File: config.mk
export PLATFORM = ihp-sg13g2
export DESIGN_NAME = csa_pipe_adder
export DESIGN_NICKNAME = d
export VERILOG_FILES = /design/src/rtl/csa_pkg.sv /design/src/rtl/csa_skip_block.sv /design/src/rtl/csa_pipe_adder.sv
export SDC_FILE = /design/constraint.sdc
export NUM_CORES = 1
export LEC_CHECK = 0
export ABC_AREA = 1
export BUFFER_PORTS_ARGS = -buffer_cell sg13g2_buf_2
export CAP_MARGIN = 20
export CORE_ASPECT_RATIO = 1.4
export CORE_MARGIN = 20
export CORE_UTILIZATION = 40
export DETAILED_ROUTE_END_ITERATION = 10
export SYNTH_ARGS = -nofsm -noshare
export SYNTH_HDL_FRONTEND = slang
export SYNTH_HIERARCHICAL = 1
export SYNTH_SLANG_ARGS = --single-unit
File: constraint.sdc
create_clock -name clk -period 2.7 [get_ports clk]
set_input_delay 0.27 -clock clk [delete_from_list [all_inputs] [get_ports clk]]
set_output_delay 0.27 -clock clk [all_outputs]
set_load 0.005 [all_outputs]
File: src/rtl/csa_pkg.sv
// Shared definitions for the pipelined carry-skip adder: stage-count helper and operation encoding.
package csa_pkg;

    typedef enum logic {
        OP_ADD = 1'b0,
        OP_SUB = 1'b1
    } csa_op_e;

    function automatic int csa_nblk(input int width, input int block);
        return width / block;
    endfunction

endpackage

File: src/rtl/csa_skip_block.sv
// One carry-skip block: BLOCK-bit ripple adder with a propagate-AND skip mux on the carry-out.
module csa_skip_block #(
    parameter int BLOCK = 4
) (
    input  logic [BLOCK-1:0] a,
    input  logic [BLOCK-1:0] b,
    input  logic             cin,
    output logic [BLOCK-1:0] sum,
    output logic             cout,
    output logic             skip,
    output logic             msb_cin
);

    logic [BLOCK:0]   c;
    logic [BLOCK-1:0] p;

    // NOTE: every variable written in always_comb gets a value before any branch or loop,
    // so no path can leave it unassigned and infer a latch.
    always_comb begin
        c    = '0;
        sum  = '0;
        p    = a ^ b;
        c[0] = cin;
        for (int i = 0; i < BLOCK; i++) begin
            sum[i]   = p[i] ^ c[i];
            c[i+1]   = (a[i] & b[i]) | (c[i] & p[i]);
        end
    end

    assign skip    = &p;
    assign cout    = skip ? cin : c[BLOCK];
    assign msb_cin = c[BLOCK-1];

endmodule

File: src/rtl/csa_pipe_adder.sv
// Pipelined carry-skip adder/subtractor: one skip block per stage, global valid/ready stall.
module csa_pipe_adder
    import csa_pkg::*;
#(
    parameter  int WIDTH = 16,
    parameter  int BLOCK = 4,
    localparam int NBLK  = csa_nblk(WIDTH, BLOCK)
) (
    input  logic             clk,
    input  logic             rst,
    input  logic             in_valid,
    output logic             in_ready,
    input  logic [WIDTH-1:0] in_a,
    input  logic [WIDTH-1:0] in_b,
    input  logic             in_cin,
    input  logic             in_sub,
    output logic             out_valid,
    input  logic             out_ready,
    output logic [WIDTH-1:0] out_sum,
    output logic             out_cout,
    output logic             out_ovf,
    output logic [NBLK-1:0]  out_skip
);

    if (BLOCK < 1 || WIDTH < 2 || (WIDTH % BLOCK) != 0) begin : g_param_check
        $error("csa_pipe_adder: WIDTH must be a multiple of BLOCK and at least 2");
    end

    typedef struct packed {
        logic             valid;
        logic [WIDTH-1:0] a_rem;
        logic [WIDTH-1:0] b_rem;
        logic [WIDTH-1:0] sum;
        logic             carry;
        logic             msb_cin;
        logic [NBLK-1:0]  skip;
    } stage_t;

    stage_t     st_q [NBLK];
    stage_t     st_d [NBLK];
    stage_t     src  [NBLK];
    logic [BLOCK-1:0] blk_a   [NBLK];
    logic [BLOCK-1:0] blk_b   [NBLK];
    logic [BLOCK-1:0] blk_sum [NBLK];
    logic       blk_cin     [NBLK];
    logic       blk_cout    [NBLK];
    logic       blk_skip    [NBLK];
    logic       blk_msb_cin [NBLK];
    logic       adv;
    csa_op_e    op;

    assign op       = csa_op_e'(in_sub);
    assign adv      = !st_q[NBLK-1].valid || out_ready;
    assign in_ready = adv && !rst;

    // Stage 0 takes the operands straight from the ports; subtract is folded in here.
    always_comb begin
        src[0]       = '0;
        src[0].valid = in_valid;
        src[0].a_rem = in_a;
        src[0].b_rem = (op == OP_SUB) ? ~in_b : in_b;
        src[0].carry = (op == OP_SUB) ? 1'b1 : in_cin;
        for (int k = 1; k < NBLK; k++) begin
            src[k] = st_q[k-1];
        end
        for (int k = 0; k < NBLK; k++) begin
            blk_a[k]   = src[k].a_rem[BLOCK-1:0];
            blk_b[k]   = src[k].b_rem[BLOCK-1:0];
            blk_cin[k] = src[k].carry;
        end
    end

    for (genvar k = 0; k < NBLK; k++) begin : g_stage
        csa_skip_block #(.BLOCK(BLOCK)) u_blk (
            .a       (blk_a[k]),
            .b       (blk_b[k]),
            .cin     (blk_cin[k]),
            .sum     (blk_sum[k]),
            .cout    (blk_cout[k]),
            .skip    (blk_skip[k]),
            .msb_cin (blk_msb_cin[k])
        );
    end

    // Operand remainders shift down so each stage always consumes the low BLOCK bits.
    always_comb begin
        for (int k = 0; k < NBLK; k++) begin
            st_d[k]                        = src[k];
            st_d[k].a_rem                  = src[k].a_rem >> BLOCK;
            st_d[k].b_rem                  = src[k].b_rem >> BLOCK;
            st_d[k].sum[k*BLOCK +: BLOCK]  = blk_sum[k];
            st_d[k].carry                  = blk_cout[k];
            st_d[k].msb_cin                = blk_msb_cin[k];
            st_d[k].skip[k]                = blk_skip[k];
        end
    end

    // NOTE: the pipeline is shallow, so the data fields are reset along with the valids;
    // that keeps every output at a defined zero while rst is high.
    always_ff @(posedge clk or posedge rst) begin
        if (rst) begin
            for (int k = 0; k < NBLK; k++) begin
                st_q[k] <= '0;
            end
        end else if (adv) begin
            // NOTE: non-blocking assignments so every stage samples the pre-edge value of its neighbour.
            for (int k = 0; k < NBLK; k++) begin
                st_q[k] <= st_d[k];
            end
        end
    end

    assign out_valid = st_q[NBLK-1].valid;
    assign out_sum   = st_q[NBLK-1].sum;
    assign out_cout  = st_q[NBLK-1].carry;
    assign out_ovf   = st_q[NBLK-1].msb_cin ^ st_q[NBLK-1].carry;
    assign out_skip  = st_q[NBLK-1].skip;

endmodule

==> out/qor.yml <==
run_status:
  outcome: "finished, violations left"
  violations: "fanout limit"
drt:
  wl_metal2_mm: 8.00
  wl_metal4_um: 94
  num_vias: 3712
  drtAntennaViolNets: 0
  drt-pass1-iter-count: 4
  via_per_inst: 5.40
  wl_mm: 14.0
  wl_metal3_mm: 5.92
  drt_iter0_drc: 118
  drc_errors: 0
  wl_per_cell_um: 20.4
placement:
  dp.cells: 666
  post-place-ws_ns: 1.21
  gp_congestion: 0.509
  hpwl_mm: 11.1
  port_buffers: 61
final_layout:
  nFillCells: 1312
  num-nets-final: 723
  instances_no_fill: 688
  area_growth_pct: 14.3
  seq_area_sq_um: 5240
  antennaDiodeCount: 0
  multi_input_area_sq_um: 3040
  drive_gt1_share_pct: 14.5
synth:
  avgSynthCellArea_sq_um: 15.5
  synthFlopType: "dfrbpq_1"
  synth.distinct_cells: 17
  yosys_warnings: 7
  ys_seq_elements: 107
  syn_inst: 595
  synth_area_sq_um: 9210
  netlist.area_leader.share_pct: 56.9
  ys_top_cells_by_area: "dfrbpq_1 (57%), nand2_1 (12%), o21ai_1 (6.4%)"
  ys_seq_area_share_pct: 56.9
  yosysMostFrequentCell: "nand2_1"
  synthTopCellsByCount: "nand2_1 (146), dfrbpq_1 (107), inv_1 (89), o21ai_1 (65), nor2_1 (34)"
  synth_top_area_cell: "dfrbpq_1"
  synth_nets: 633
clock_tree:
  cts.path.max_buffers: 2
  cts_sinks: 107
  insertion_delay_ns: 0.30
  hold_buffers: 0
  numCtsBuffers: 17
  root_buffer: "buf_8"
  htreeDepth: 4
  clk_pin_slew_ns: 0.03
  cts_tree: "done"
  cts_setup_buffers: 0
  cts_resized: 0
hold_path:
  worst_hold_path_type: "in -> reg"
power_and_ir_drop:
  leakage_nw: 791
  p_per_area_nw_per_um2: 575
  max-vdd-ir-drop_mv: 12.4
sta:
  setup_viol_count_final: 0
  drv_fanout: 1
  slew_viol_final: 0
  finalSetupTns_ns: 0
  timing.fmax_mhz: 723
  maxSlewHeadroom_pct: 90.6
  fin_crit_ns: 1.38
  tightest_slew_ns: 0.235
  hold_violations: 0
  finalCritPeriodShare_pct: 51.2
  skew_ns: 0.00525
  setup_slack_ns: 1.32
  rsz0062_at_grt: "no"
floorplanning:
  nWellTaps: 0
  ios: 62
  core_area_sq_um: 22200
  row_count: 46
  dieArea_sq_um: 36900
  die_h_um: 220
  start_util_pct: 41.5
  die_w_um: 168
critical_path:
  path_buf_inv: 3
  cp_data_arrival_time_ns: 1.11
  crit_path_max_fanout: 8
  cp-start-kind: "flip-flop"
  cp_top_family: "buffers and inverters"
  max_stage_delay_ns: 0.20
  cp_cell_sequence: "nand2_2 -> buf_1 -> inv_1 -> nor2_1 -> buf_2"
  path_class: "reg -> out"
  cp_slowest_cell: "inv_1"
  worstPathRequired_ns: 2.43
  crit_path_end_kind: "primary output"
global_routing:
  grt.total_usage_pct: 5.35
  overflow: 0
  grt_max_degree: 17
  antenna_found_initial: 0
  grt_pass1_vias: 3754
  grt_pass1_wl_mm: 22.4
run:
  drv_cap: 0
-- per-layer routing --
| metal | vias up | part of all wire, % | GRT usage, % |
|---|---|---|---|
| Metal5 | - | 0 | 0 |
| Metal4 | 0 | 0.67 | 0 |
| Metal3 | 22 | 42 | 8.07 |
| Metal2 | 1611 | 57 | 14.0 |
| Metal1 | 2079 | - | - |
-- final timing paths --
check	from	end	slack, ns	cells after the start
setup / recovery	out_valid$_DFFE_PP0P_	in_ready	1.32	5
hold / removal	in_a[5]	blk_a[9]$_DFFE_PP0P_	0.13	3
setup reg to reg	out_valid$_DFFE_PP0P_	blk_b[6]$_DFFE_PP0P_	1.39	8
hold reg to reg	src[62]$_DFFE_PP0P_	src[7]$_DFFE_PP0P_	0.29	2
max in group asynchronous	rst	out_sum[0]$_DFFE_PP0P_	1.63	5
min in group asynchronous	rst	blk_b[2]$_DFFE_PP0P_	0.37	2
-- cell type report --
class                           instances  share of cell area [%]
Timing Repair Buffer                  117                    9.13
Inverter                               93                    4.88
Multi-Input combinational cell        349                    28.8
Clock inverter                          5                   0.258
Clock buffer                           17                    7.12
Sequential cell                       107                    49.8
-- registers in the layout (all words and copies together), names as in the netlist --
register / cells
out_sum: 16
blk_b: 12
out_cout: 1
out_skip: 4
blk_a: 12
out_valid: 1
st_q: 1
blk_cin: 3
src: 57
-- per-stage QoR --
stage | utilization [%] | cell area [sq um] | power (mW) | hold slack [ns]
after floorplan | - | 9210 | 4.39 | 0.268
after global placement | 43.9 | 9750 | 4.71 | 0.278
after detailed placement | 43.9 | 9750 | 4.77 | 0.278
after CTS | 47.4 | 10500 | 6.12 | 0.117
after global routing | 47.4 | 10500 | 6.39 | 0.114
final | 47.4 | 10500 | 6.06 | 0.135
-- worst min-delay path, stage by stage --
cell,delay [ns]
buf_2,0.06
nand2_1,0.03
o21ai_1,0.04
-- kinds of logic (layout without fill, tap and decap cells) --
| family | count (synthesis) | count (layout) | share of synthesized area (%) |
|---|---|---|---|
| AOI/OAI and AO/OA | 98 | 98 | 9.65 |
| DFF | 107 | 107 | 56.9 |
| buffers and inverters | 139 | 232 | 10.2 |
| and+or+nand+nor | 222 | 222 | 18.7 |
| xor gates and xnor gates | 29 | 29 | 4.57 |
-- cells in the final DEF (no fill, tap or decap) --
cell      instances
nand2b_1          5
inv_2             4
nor2_1           34
nand2_1         146
inv_1            94
buf_8             1
a21oi_1          33
nand3_1          16
xor2_1           17
buf_1            55
xnor2_1          12
buf_16           16
nor2_2            4
nand2_2          13
o21ai_1          65
buf_2            62
nor4_1            4
dfrbpq_1        107
-- power by group --
part | switching (mW) | total, mW | internal (mW)
combinational | 0.806 | 1.40 | 0.592
sequential | 0.229 | 3.33 | 3.10
clock | 0.439 | 1.33 | 0.892
Note: power is estimated with default switching activity, not from simulation.
